--- src/rtl/seg7_pkg.sv ---
// seg7_pkg: shared constants for the 7-segment scan monitor.
// Segment patterns are active-low {g,f,e,d,c,b,a}.
package seg7_pkg;

   localparam int SEG7_DIGITS = 4;

   localparam logic [6:0] SEG7_0     = 7'h40;
   localparam logic [6:0] SEG7_1     = 7'h79;
   localparam logic [6:0] SEG7_2     = 7'h24;
   localparam logic [6:0] SEG7_3     = 7'h30;
   localparam logic [6:0] SEG7_4     = 7'h19;
   localparam logic [6:0] SEG7_5     = 7'h12;
   localparam logic [6:0] SEG7_6     = 7'h02;
   localparam logic [6:0] SEG7_7     = 7'h78;
   localparam logic [6:0] SEG7_8     = 7'h00;
   localparam logic [6:0] SEG7_9     = 7'h10;
   localparam logic [6:0] SEG7_BLANK = 7'h7F;

   // Capture FSM: wait for a one-hot select, let it settle, then hold off
   // until the select moves on.
   typedef enum logic [1:0] {
      ST_IDLE   = 2'd0,
      ST_SETTLE = 2'd1,
      ST_HOLD   = 2'd2
   } scan_state_t;

endpackage

--- src/rtl/seg7_to_bcd.sv ---
// seg7_to_bcd: combinational decode of an active-low 7-segment pattern to BCD.
// Blank decodes to 4'hF without error; any unknown shape decodes to 4'hF
// and raises invalid.
module seg7_to_bcd
   import seg7_pkg::*;
(
   input  logic [6:0] seg,
   output logic [3:0] nibble,
   output logic       invalid
);

   // Pattern lookup; defaults cover the blank and unknown cases.
   always_comb begin
      nibble  = 4'hF;
      invalid = 1'b0;
      case (seg)
         SEG7_0:     nibble = 4'd0;
         SEG7_1:     nibble = 4'd1;
         SEG7_2:     nibble = 4'd2;
         SEG7_3:     nibble = 4'd3;
         SEG7_4:     nibble = 4'd4;
         SEG7_5:     nibble = 4'd5;
         SEG7_6:     nibble = 4'd6;
         SEG7_7:     nibble = 4'd7;
         SEG7_8:     nibble = 4'd8;
         SEG7_9:     nibble = 4'd9;
         SEG7_BLANK: nibble = 4'hF;
         default:    invalid = 1'b1;
      endcase
   end

endmodule

--- src/rtl/seg_scan_decoder.sv ---
// seg_scan_decoder: samples a multiplexed 4-digit 7-segment display bus,
// decodes each settled digit and publishes complete frames on bcd_out.
// Optional build macro SEG_SCAN_DP_CAPTURE_EN adds dp_out, the decimal
// points captured with each frame (active-high on dp_out).
module seg_scan_decoder
   import seg7_pkg::*;
#(
   parameter int SETTLE_CYCLES  = 4,
   parameter int TIMEOUT_CYCLES = 1048576
)
(
   input  logic        clk,
   input  logic        rst_n,
   input  logic [6:0]  seg,
   input  logic [3:0]  digit_sel,
   input  logic        DP,
   output logic [15:0] bcd_out,
   output logic        frame_valid,
   output logic        err,
`ifdef SEG_SCAN_DP_CAPTURE_EN
   output logic [3:0]  dp_out,
`endif
   output logic        stale
);

   localparam int              TW       = $clog2(TIMEOUT_CYCLES + 1);
   localparam logic [7:0]      SETTLE_N = 8'(SETTLE_CYCLES);
   localparam logic [TW-1:0]   TO_MAX   = TW'(TIMEOUT_CYCLES);

   logic [6:0]  seg_r, seg_q;
   logic [3:0]  sel_r, sel_q;
   logic        sel_onehot;
   logic        sel_chg, seg_chg;

   scan_state_t state, state_nxt;
   logic [7:0]  settle_cnt, cnt_nxt;
   logic        capture;

   logic [3:0]  nibble;
   logic        invalid;

   logic [3:0]  seen;
   logic [15:0] shadow;
   logic        frame_err;
   logic        complete;

   logic [TW-1:0] to_cnt;

   // Input register plus a one-cycle-old copy used for change detection.
   always_ff @(posedge clk or negedge rst_n) begin
      if (!rst_n) begin
         seg_r <= SEG7_BLANK;
         sel_r <= 4'b0;
         seg_q <= SEG7_BLANK;
         sel_q <= 4'b0;
      end else begin
         seg_r <= seg;
         sel_r <= digit_sel;
         seg_q <= seg_r;
         sel_q <= sel_r;
      end
   end

   assign sel_onehot = $onehot(sel_r);
   assign sel_chg    = (sel_r != sel_q);
   assign seg_chg    = (seg_r != seg_q);
   assign complete   = (seen == 4'b1111);

   seg7_to_bcd u_dec (
      .seg     (seg_r),
      .nibble  (nibble),
      .invalid (invalid)
   );

   // FSM state and settle counter registers.
   always_ff @(posedge clk or negedge rst_n) begin
      if (!rst_n) begin
         state      <= ST_IDLE;
         settle_cnt <= 8'd0;
      end else begin
         state      <= state_nxt;
         settle_cnt <= cnt_nxt;
      end
   end

   // Next state: a capture fires on the edge the counter would reach
   // SETTLE_CYCLES, so one-cycle settling captures straight from IDLE/HOLD.
   always_comb begin
      state_nxt = state;
      cnt_nxt   = settle_cnt;
      capture   = 1'b0;
      case (state)
         ST_IDLE: begin
            if (sel_onehot) begin
               state_nxt = ST_SETTLE;
               cnt_nxt   = 8'd1;
            end
         end
         ST_SETTLE: begin
            if (!sel_chg && !seg_chg) begin
               cnt_nxt = settle_cnt + 8'd1;
            end else if (sel_onehot) begin
               cnt_nxt = 8'd1;
            end else begin
               state_nxt = ST_IDLE;
            end
         end
         ST_HOLD: begin
            // Segment changes under an unchanged select are ignored here.
            if (sel_chg) begin
               if (sel_onehot) begin
                  state_nxt = ST_SETTLE;
                  cnt_nxt   = 8'd1;
               end else begin
                  state_nxt = ST_IDLE;
               end
            end
         end
         default: state_nxt = ST_IDLE;
      endcase
      if (state_nxt == ST_SETTLE && cnt_nxt == SETTLE_N) begin
         capture   = 1'b1;
         state_nxt = ST_HOLD;
      end
   end

   // Frame assembly: captures fill shadow/seen; a full seen publishes the
   // frame one cycle later and starts the next frame (shadow keeps its data).
   always_ff @(posedge clk or negedge rst_n) begin
      if (!rst_n) begin
         seen        <= 4'b0;
         shadow      <= 16'h0;
         frame_err   <= 1'b0;
         bcd_out     <= 16'h0;
         err         <= 1'b0;
         frame_valid <= 1'b0;
      end else begin
         if (complete) begin
            bcd_out     <= shadow;
            err         <= frame_err;
            frame_valid <= 1'b1;
            seen        <= capture ? sel_r : 4'b0;
            frame_err   <= capture & invalid;
         end else begin
            frame_valid <= 1'b0;
            if (capture) begin
               seen      <= seen | sel_r;
               frame_err <= frame_err | invalid;
            end
         end
         for (int i = 0; i < SEG7_DIGITS; i++) begin
            if (capture && sel_r[i]) begin
               shadow[4*i +: 4] <= nibble;
            end
         end
      end
   end

   // Staleness watchdog: counts cycles since the last published frame.
   always_ff @(posedge clk or negedge rst_n) begin
      if (!rst_n) begin
         to_cnt <= '0;
         stale  <= 1'b0;
      end else if (complete) begin
         to_cnt <= '0;
         stale  <= 1'b0;
      end else if (to_cnt != TO_MAX) begin
         to_cnt <= to_cnt + 1'b1;
         if (to_cnt == TO_MAX - 1'b1) begin
            stale <= 1'b1;
         end
      end
   end

`ifdef SEG_SCAN_DP_CAPTURE_EN
   logic       dp_r;
   logic [3:0] dp_sh;

   // Decimal points ride along with their digit and publish with the frame.
   always_ff @(posedge clk or negedge rst_n) begin
      if (!rst_n) begin
         dp_r   <= 1'b1;
         dp_sh  <= 4'b0;
         dp_out <= 4'b0;
      end else begin
         dp_r <= DP;
         for (int i = 0; i < SEG7_DIGITS; i++) begin
            if (capture && sel_r[i]) begin
               dp_sh[i] <= ~dp_r;
            end
         end
         if (complete) begin
            dp_out <= dp_sh;
         end
      end
   end
`else
   // DP has no function in this build.
   logic unused_dp;
   assign unused_dp = DP;
`endif

endmodule

--- config.mk ---
export PLATFORM = asap7
export DESIGN_NAME = seg_scan_decoder
export DESIGN_NICKNAME = d
export VERILOG_FILES = /design/src/rtl/seg7_pkg.sv /design/src/rtl/seg7_to_bcd.sv /design/src/rtl/seg_scan_decoder.sv
export SDC_FILE = /design/constraint.sdc
export NUM_CORES = 1
export LEC_CHECK = 0
export ABC_AREA = 1
export BUFFER_PORTS_ARGS = -buffer_cell BUFx3_ASAP7_75t_R
export CAP_MARGIN = 40
export CORE_UTILIZATION = 41
export CORNER = TC
export CTS_BUF_LIST = BUFx4_ASAP7_75t_R BUFx8_ASAP7_75t_R
export DETAILED_ROUTE_END_ITERATION = 7
export HOLD_SLACK_MARGIN = 8.0
export SLEW_MARGIN = 20
export SYNTH_ARGS = -nofsm -noshare
export SYNTH_HDL_FRONTEND = slang
export SYNTH_SLANG_ARGS = --single-unit
--- constraint.sdc ---
# times in ps, capacitances in fF
create_clock -name clk -period 670 [get_ports clk]
set_clock_uncertainty 15 [all_clocks]
set_input_delay 0 -clock clk [delete_from_list [all_inputs] [get_ports clk]]
set_output_delay 0 -clock clk [all_outputs]
set_load 3 [all_outputs]
==> metrics.md, run 1 <==
| Metric | Value |
|---|---|
| Iter 0 DRT Violations | 81 |
| Register bit total from synthesis | 93 |
| Fmax | 1980 MHz |
| I/O Buffers | 31 |
| Pin count of the biggest net entering global routing | 47 |
| Reg2reg end | shadow[7] |
| Crit share post-route | 0.755 |
| Slowest CP cell | DFFASRHQNx1 |
| CTS clk-pin slew, worst paths | 28 ps |
| Crit path launch type | register |
| Nature of the critical path endpoint | register |
| Total Neg Setup Slack | 0 ps |
| Die Span X | 15.5 um |
| DRT M2 WL | 499 um |
| Asr flop ratio synth | 1.00 |
| Ys flop type | DFFASRHQNx1 |
| Worst-Skew Late Latency | 66 ps |
| Top cells by area in the synthesized netlist | DFFASRHQNx1, NOR2x1, INVx1, NAND2x1, OAI21x1 |
| Reg2Reg Depth | 13 |
| First-pass iteration count of the detailed router | 4 |
| Slew margin rel. | 0.565 |
| Crit path capture | shadow[7] |
| Max Slew Vio Count | 0 |
| Synth cell types | 32 |
| M3 Routed Length | 648 um |
| CTS Root Cell | BUFx4 |
| Worst Path Max Fanout | 21 |
| Reg-to-reg slack, setup | 164 ps |
| Total core area | 179 um2 |
| Final setup fails | 0 |
| CTS resizes | 0 |
| Post-DP HPWL | 877 um |
| CTS tree | done |
| Pwr Density | 2640 mW/mm2 |
| CP max stage delay | 107 ps |
| Die Y | 15.5 um |
| Die area | 241 um2 |
| Average size of a mapped cell | 0.149 um2 |
| Commonest cells post-synth | DFFASRHQNx1, INVx1, NOR2x1 |
| Fin nets | 714 |
| H-Tree Depth | 3 |
| Most frequent cell after synthesis | DFFASRHQNx1 |
| Final worst path period need | 506 ps |
| CP required | 702 ps |
| Longest Clk Path Bufs | 2 |
| Overall Global Routing Usage | 0.0677 |
| Worst Path Arrival | 538 ps |
| Hold WS | 16.4 ps |
| Leakage | 65.4 nW |
| Max-cap violations | 0 |
| Vias post-DR | 4,776 |
| Vias in the first global route | 4,641 |
| Routed wire per std cell | 1.57 um |
| Crit path kind | reg -> reg |
| Worst reg2reg startpoint | sel_r[1] |
| Critical path origin | sel_r[1] |
| Post-synth top area cell | DFFASRHQNx1 |
| Gr ovfl total | 0 |
| Share of cells above drive strength 1 | 0.275 |
| Vias per std cell | 5.95 |
| Diode count | 0 |
| M4 WL | 74 um |
| CTS Buf Count | 9 |
| Sequential area share after synthesis | 0.470 |
| Maximum vdd drop | 0.000847 V |
| Final antenna-violating net count | 0 |
| First-pass GRT wire length | 2150 um |
| Mapped Area | 75.1 um2 |
| Final Non-Filler Cells | 803 |
| Post-synth top area share | 0.470 |
| Worst-margin pin slew | 139 ps |
| CP Cell Sequence | XOR2x1 -> NOR2x1 -> INVx2 -> NOR2x2 -> INVx2 -> NOR2x1 -> NAND2x1 -> AOI21x1 -> NOR3x1 -> AND2x2 -> NAND2x2 -> OAI21x1 -> NAND2x2 |
| Initial Util | 0.420 |
| Clock sinks | 93 |
| Yosys Warn Count | 1 |
| Status | complete, no violations |
| Synth-to-Final Area Change | 20.7% |
| Io pins | 33 |
| Design Power | 239 uW |
| Synth Instances | 505 |
| Final hold viol count | 0 |
| Hold Crit Class | in -> reg |
| Core Rows | 49 |
| Placed cell count | 715 |
| Top layer reached by signal wires | M5 |
| Placer Congestion | 0.562 |
| RSZ-0062 raised after global routing | false |
| DRC Markers | 0 |
| Routed wire length | 1260 um |
[cell usage in the layout, fill, tap and decap left out, types with 6 or more instances in the layout]
cell	netlist	layout
OA21x2	8	8
INVx1	80	80
INVx2	8	8
NOR3x1	7	7
DFFASRHQNx1	93	93
OR3x1	15	15
AND2x2	11	11
XOR2x2	8	8
NAND2x2	21	21
NOR2x1	42	42
BUFx4	0	12
AO21x1	27	27
AND4x1	6	6
AOI21x1	18	18
BUFx3	4	33
XNOR2x2	8	8
TIEHIx1	1	93
OAI21x1	30	30
NAND2x1	40	40
BUFx2	6	72
AND3x1	22	22
NAND3x1	20	20
[flip-flops by register name (all words and copies together) (netlist names)]
signal,cells
err,1
bcd_out,16
sel_q,4
stale,1
to_cnt,21
frame_err,1
settle_cnt,8
seg_r,7
seg_q,7
shadow,16
state,2
sel_r,4
seen,4
frame_valid,1
[per-stage QoR]
stage | setup slack, ps | util | instance area, um2
after floorplan | 256 | - | 79.1
after global placement | 171 | 0.465 | 83.1
after detailed placement | 167 | 0.469 | 83.7
after CTS | 165 | 0.507 | 90.6
after global routing | 139 | 0.507 | 90.6
final | 164 | 0.507 | 90.6
[report_power, final]
| part | switching (mW) | internal [mW] |
|---|---|---|
| registers | 0.00391 | 0.102 |
| logic | 0.0229 | 0.0155 |
| clock network | 0.0553 | 0.0393 |
| total | 0.0822 | 0.157 |
[layout make-up]
| class | instances | area, um2 |
|---|---|---|
| Clock buffer | 13 | 1.40 |
| Clock inverter | 3 | 0.248 |
| Fill cell | 915 | 88.0 |
| Inverter | 88 | 3.97 |
| Multi-Input combinational cell | 308 | 34.0 |
| Sequential cell | 93 | 35.3 |
| Tap cell | 98 | 2.86 |
| Tie cell | 93 | 4.07 |
| Timing Repair Buffer | 107 | 8.78 |
[timing repair]
action	4_1_cts	5_1_grt
hold endpoints to repair	53	0
hold buffers	72	0
setup buffers	0	0
[kinds of logic after synthesis]
kind of cell / count (synthesis) / synth area share
simple gates: 196 / 0.277
buf+inv: 103 / 0.0761
flops: 93 / 0.470
compound gates: 92 / 0.133
xor+xnor: 20 / 0.0435
other cells: 1 / 0.000583
[metal layers]
layer  vias up  track usage
M5           0       0.0233
M1        1899            -
M7           -            0
M6           0            0
M2        2678        0.151
M3         168        0.139
M4          31       0.0175
[worst max-delay path: cells and delay by family, from the launching register on]
family / cells / cell delay, ps
AO/OA/AOI/OAI: 2 / 48
flip-flops: 1 / 107
buffers and inverters: 2 / 52
XOR/XNOR: 1 / 45
AND/OR/NAND/NOR: 8 / 205
[how the worst min path moves through the flow]
stage            startpoint        to  slack, ps  cells after the start
3_5_place_dp         seg[3]  seg_r[3]        -11                      1
6_report             seg[6]  seg_r[6]         16                      7
2_1_floorplan         rst_n  seg_q[0]        -42                      0
3_3_place_gp         seg[0]  seg_r[0]        -11                      1
5_1_grt              seg[6]  seg_r[6]         12                      7
4_1_cts        digit_sel[1]  sel_r[1]         13                      7
Note: power is estimated with default switching activity, not from simulation.
==> inputs of run 2 (changes only) <==
Clock period 670 ps to 440 ps, I/O delays scaled along.
==> run 2 against run 1 <==
  * Worst hold slack got worse by 7.3 ps
  * Sequential power rose by 51%
  * Clock-buffer cell count fell by 2
  * Cell count rose by 1.9%
  * Register-to-register slack got worse by 140 ps
  * Largest cell class unchanged
==> metrics.md, run 2 (synthesized netlist as in run 1, its figures left out) <==
| Metric | Value |
|---|---|
| Slew margin rel. | 0.559 |
| Largest regs | to_cnt x21, bcd_out x16, shadow x16 |
| Fin nets | 729 |
| Diode count | 0 |
| Final worst path period need | 420 ps |
| Die Y | 15.5 um |
| Area after DPL | 84.5 um2 |
| Post-DP HPWL | 884 um |
| # fillers | 942 |
| Vias in the first global route | 4,644 |
| Worst-margin pin slew | 141 ps |
| Pin count of the biggest net entering global routing | 48 |
| Cts hold-fix bufs | 72 |
| CTS Buf Count | 9 |
| Crit path buf inv count | 2 |
| H-Tree Depth | 3 |
| Crit path launch type | register |
| Crit share post-route | 0.955 |
| Placer Congestion | 0.549 |
| CP required | 474 ps |
| Commonest non-fill, non-tap cells in the layout | DFFASRHQNx1, TIEHIx1, INVx1 |
| Worst Path Arrival | 454 ps |
| CTS Root Cell | BUFx4 |
| Hold Crit Class | in -> async |
| Routed wire length | 1250 um |
| Maximum vdd drop | 0.00137 V |
| CTS clk-pin slew, worst paths | 28 ps |
| Max-cap violations | 0 |
| Vias per std cell | 5.93 |
| Vias post-DR | 4,854 |
| Gr ovfl total | 0 |
| Iter 0 DRT Violations | 86 |
| Top Family by Delay on Critical Path | simple AND/OR/NAND/NOR gates |
| CP Cell Sequence | XNOR2x2 -> NAND2x2 -> NAND2x2 -> INVx2 -> AO21x2 -> NAND2x2 -> NAND2x1 -> NAND2x2 -> NOR2x2 -> AND2x2 -> NAND2x2 -> BUFx6f -> OAI21x1 -> NAND2x2 |
| Post-CTS Setup Bufs | 0 |
| Leakage | 67.8 nW |
| Number of flip-flops in the largest register | 21 |
| Placed cell count | 727 |
| Total core area | 179 um2 |
| Final hold viol count | 0 |
| Overall Global Routing Usage | 0.0671 |
| Final Non-Filler Cells | 818 |
| Nature of the critical path endpoint | register |
| Worst Path Max Fanout | 11 |
| Die Span X | 15.5 um |
| CTS tree | done |
| Crit path kind | reg -> reg |
| RSZ-0062 raised after global routing | false |
| First-pass GRT wire length | 2140 um |
| Longest Clk Path Bufs | 2 |
| DRC Markers | 0 |
| Fmax | 2380 MHz |
| Top reg by flops | to_cnt |
| Final antenna-violating net count | 0 |
| Initial Util | 0.420 |
| Status | complete, no violations |
| Synth-to-Final Area Change | 22.6% |
| CTS resizes | 0 |
| Clock sinks | 93 |
| Routed wire per std cell | 1.53 um |
| Finished Core Util | 0.515 |
| CP max stage delay | 89 ps |
| I/O Buffers | 31 |
| Core Rows | 49 |
| Slowest CP cell | DFFASRHQNx1 |
| Final setup fails | 0 |
| Pwr Density | 3960 mW/mm2 |
| Die area | 241 um2 |
| Layout Cell Area excl Fill | 92.0 um2 |
| CP dominant cell by count | NAND2x2 |
| Max Slew Vio Count | 0 |
| Worst-Skew Late Latency | 67 ps |
| First-pass iteration count of the detailed router | 4 |
| Io pins | 33 |
| Share of cells above drive strength 1 | 0.290 |
| Total Neg Setup Slack | 0 ps |
[run 2: changes by cell type in the layout (fill, tap and decap cells not counted)]
| cell | change |
|---|---|
| BUFx12f | +2 |
| BUFx16f | -2 |
| BUFx2 | +1 |
| BUFx3 | +10 |
| BUFx4 | -2 |
| BUFx6f | +4 |
| INVx2 | +1 |
| INVx3 | -1 |
| INVx4 | +2 |
| INVx5 | -1 |
| INVx6 | +1 |
[run 2: layer usage]
layer | global-route usage | wire [um] | up-vias
M2 | 0.151 | 507 | 2752
M7 | 0 | 0 | -
M3 | 0.139 | 645 | 151
M4 | 0.0191 | 68 | 24
M1 | - | - | 1927
M6 | 0 | 0 | 0
M5 | 0.0181 | 28 | 0
[run 2: cell type report]
class                           count  area, um2  area share
Clock inverter                      5      0.423     0.00460
Inverter                           88       3.97      0.0431
Clock buffer                       11       1.20      0.0130
Multi-Input combinational cell    308       34.0       0.370
Sequential cell                    93       35.3       0.383
Tie cell                           93       4.07      0.0442
Tap cell                           98       2.86      0.0311
Timing Repair Buffer              122       10.2       0.111
[run 2: metrics by stage]
stage               setup slack, ps  power, mW  hold WS (ps)
finish                         19.6      0.364          9.06
global route                   6.04      0.379          9.34
CTS                            20.8      0.366          11.7
detailed placement             23.2      0.216         -10.9
global placement               28.6      0.215         -11.0
floorplan                      25.7      0.203         -41.7
[run 2: final timing paths]
path                            startpoint  cells after the start  slack, ps         end
worst min register to register     seen[1]                      1         42     seen[1]
min in group clk                    seg[5]                      7         15    seg_r[5]
max in group asynchronous            rst_n                      9        292    seg_r[0]
worst min-delay path                 rst_n                      7          9  to_cnt[14]
worst max-delay path              sel_r[3]                     14         20  shadow[15]
worst max register to register    sel_r[3]                     14         20  shadow[15]
[run 2: worst reg2reg max path: cells and delay by family (launching register included)]
family	cells	stage delay (ps)
flip-flops	1	89
AND/OR/NAND/NOR	9	164
XOR/XNOR	1	44
AO/OA/AOI/OAI	2	51
buffers and inverters	2	40
[run 2: power breakdown]
part	internal, mW	switching, mW	total, mW
sequential	0.156	0.00421	0.160
combinational	0.0258	0.0375	0.0633
clock	0.0539	0.0871	0.141
==> inputs of run 3 (changes only) <==
Settings changed: BUFFER_PORTS_ARGS -buffer_cell BUFx3_ASAP7_75t_R to not set, DONT_BUFFER_PORTS set to 1.
==> run 3 against run 2 <==
  * Maximum frequency up 1.9%
  * Power about the same
  * Largest power group unchanged
  * Final area down 2.8%
  * Largest cell class unchanged
  * Combinational power down 4.3%
  * Sequential cell count unchanged
  * Sequential share of layout area up 1.1 points
  * Global-route usage down 0.059 points
  * Critical path type unchanged
==> metrics.md, run 3 (synthesized netlist as in run 1, its figures left out) <==
| Metric | Value |
|---|---|
| First-pass GRT wire length | 2110 um |
| Hold Crit Class | in -> async |
| Die Y | 15.5 um |
| Diode count | 0 |
| Die Span X | 15.5 um |
| Final Worst Setup Slack | 27.3 ps |
| Crit share post-route | 0.938 |
| Top reg by flops | to_cnt |
| Overall Global Routing Usage | 0.0665 |
| Worst Path Max Fanout | 15 |
| Worst reg2reg startpoint | seg_r[2] |
| Final setup fails | 0 |
| Status | complete, no violations |
| DRT M2 WL | 491 um |
| M3 Routed Length | 622 um |
| Share of cells above drive strength 1 | 0.265 |
| Nature of the critical path endpoint | register |
| Total Neg Setup Slack | 0 ps |
| Place WS | 32.0 ps |
| Finished Core Util | 0.501 |
| Worst-Skew Late Latency | 66 ps |
| Max-cap violations | 0 |
| Max Slew Vio Count | 0 |
| M4 WL | 78 um |
| Final hold viol count | 0 |
| H-Tree Depth | 3 |
| CP Cell Sequence | XOR2x2 -> NOR2x1 -> NAND2x1 -> NOR2x1 -> AO21x1 -> AOI21x1 -> NOR3x1 -> AND2x2 -> NAND2x2 -> BUFx6f -> OAI21x1 -> NAND2x2 |
| Initial Util | 0.420 |
| Critical path origin | seg_r[2] |
| Largest regs | to_cnt x21, bcd_out x16, shadow x16 |
| RSZ-0062 raised after global routing | false |
| CP required | 473 ps |
| Pin count of the biggest net entering global routing | 94 |
| Maximum vdd drop | 0.00127 V |
| Final antenna-violating net count | 0 |
| CP max stage delay | 84 ps |
| Iter 0 DRT Violations | 91 |
| Routed wire length | 1220 um |
| CTS Root Cell | BUFx4 |
| Number of flip-flops in the largest register | 21 |
| DRC Markers | 0 |
| CTS Buf Count | 9 |
| Clock sinks | 93 |
| Leakage | 62.6 nW |
| Hold WS | 14.1 ps |
| Vias per std cell | 5.93 |
| Slowest CP cell | DFFASRHQNx1 |
| Post-DP HPWL | 850 um |
| Pwr Density | 4070 mW/mm2 |
| Synth-to-Final Area Change | 19.2% |
| Gr ovfl total | 0 |
| Core Rows | 49 |
| Crit path kind | reg -> reg |
| Die area | 241 um2 |
| Final worst path period need | 413 ps |
| CTS clk-pin slew, worst paths | 27 ps |
| Routed wire per std cell | 1.54 um |
| First-pass iteration count of the detailed router | 2 |
| Slew margin rel. | 0.516 |
| CTS tree | done |
| Fmax | 2420 MHz |
| Io pins | 33 |
| Worst-margin pin slew | 155 ps |
| Crit path buf inv count | 1 |
| Post-CTS Setup Bufs | 0 |
| Longest Clk Path Bufs | 2 |
| Top Family by Delay on Critical Path | simple AND/OR/NAND/NOR gates |
| Placer Congestion | 0.540 |
| Vias in the first global route | 4,517 |
| I/O Buffers | 0 |
| Commonest non-fill, non-tap cells in the layout | DFFASRHQNx1, TIEHIx1, BUFx2 |
| Vias post-DR | 4,702 |
| Total core area | 179 um2 |
| Worst Path Arrival | 446 ps |
| Crit path launch type | register |
| Fin nets | 704 |
## run 3: changes by cell type in the layout (fill, tap and decap cells not counted), sizes merged
| cell | previous run | this run |
|---|---|---|
| BUF | 133 | 108 |
## run 3: timing repair
| item | CTS | global route |
|---|---|---|
| setup endpoints to repair | 0 | 0 |
| hold endpoints to repair | 104 | 0 |
| hold buffers | 83 | 0 |
## run 3: cell type report
class                           count  area, um2
Tap cell                           98       2.86
Tie cell                           93       4.07
Multi-Input combinational cell    308       34.0
Timing Repair Buffer               97       7.60
Clock buffer                       11       1.27
Inverter                           88       3.97
Clock inverter                      5      0.408
Sequential cell                    93       35.3
Fill cell                         942       89.1
## run 3: final timing paths
check	end	slack, ps	cells past startpoint
max in group asynchronous	seg_r[3]	303	6
worst max register to register	shadow[6]	27	12
worst max-delay path	shadow[6]	27	12
min in group clk	sel_r[2]	18	7
worst min register to register	stale	42	1
worst min-delay path	to_cnt[14]	14	6
## run 3: worst register-to-register path, delay by kind of cell, from the launching register on
kind,cells,stage delay (ps)
AND/OR/NAND/NOR,7,145
flip-flops,1,84
AO/OA/AOI/OAI,3,77
XOR/XNOR,1,46
buffers and inverters,1,28
## run 3: stage by stage
step | total power [mW] | std cells | area (um2)
3_3_place_gp | 0.207 | 694 | 81.5
6_report | 0.364 | 793 | 89.5
2_1_floorplan | 0.203 | 597 | 79.1
3_5_place_dp | 0.207 | 694 | 81.5
4_1_cts | 0.369 | 793 | 89.5
5_1_grt | 0.380 | 793 | 89.5
## run 3: where the power goes
group,switching [mW],internal (mW)
combinational,0.0368,0.0238
clock,0.0864,0.0574
sequential,0.00408,0.156
total,0.127,0.237
## run 3: layer usage
metal	track usage	part of all wire
M7	0	0
M6	0	0
M5	0.0220	0.025
M4	0.0183	0.064
M3	0.135	0.51
M2	0.150	0.40
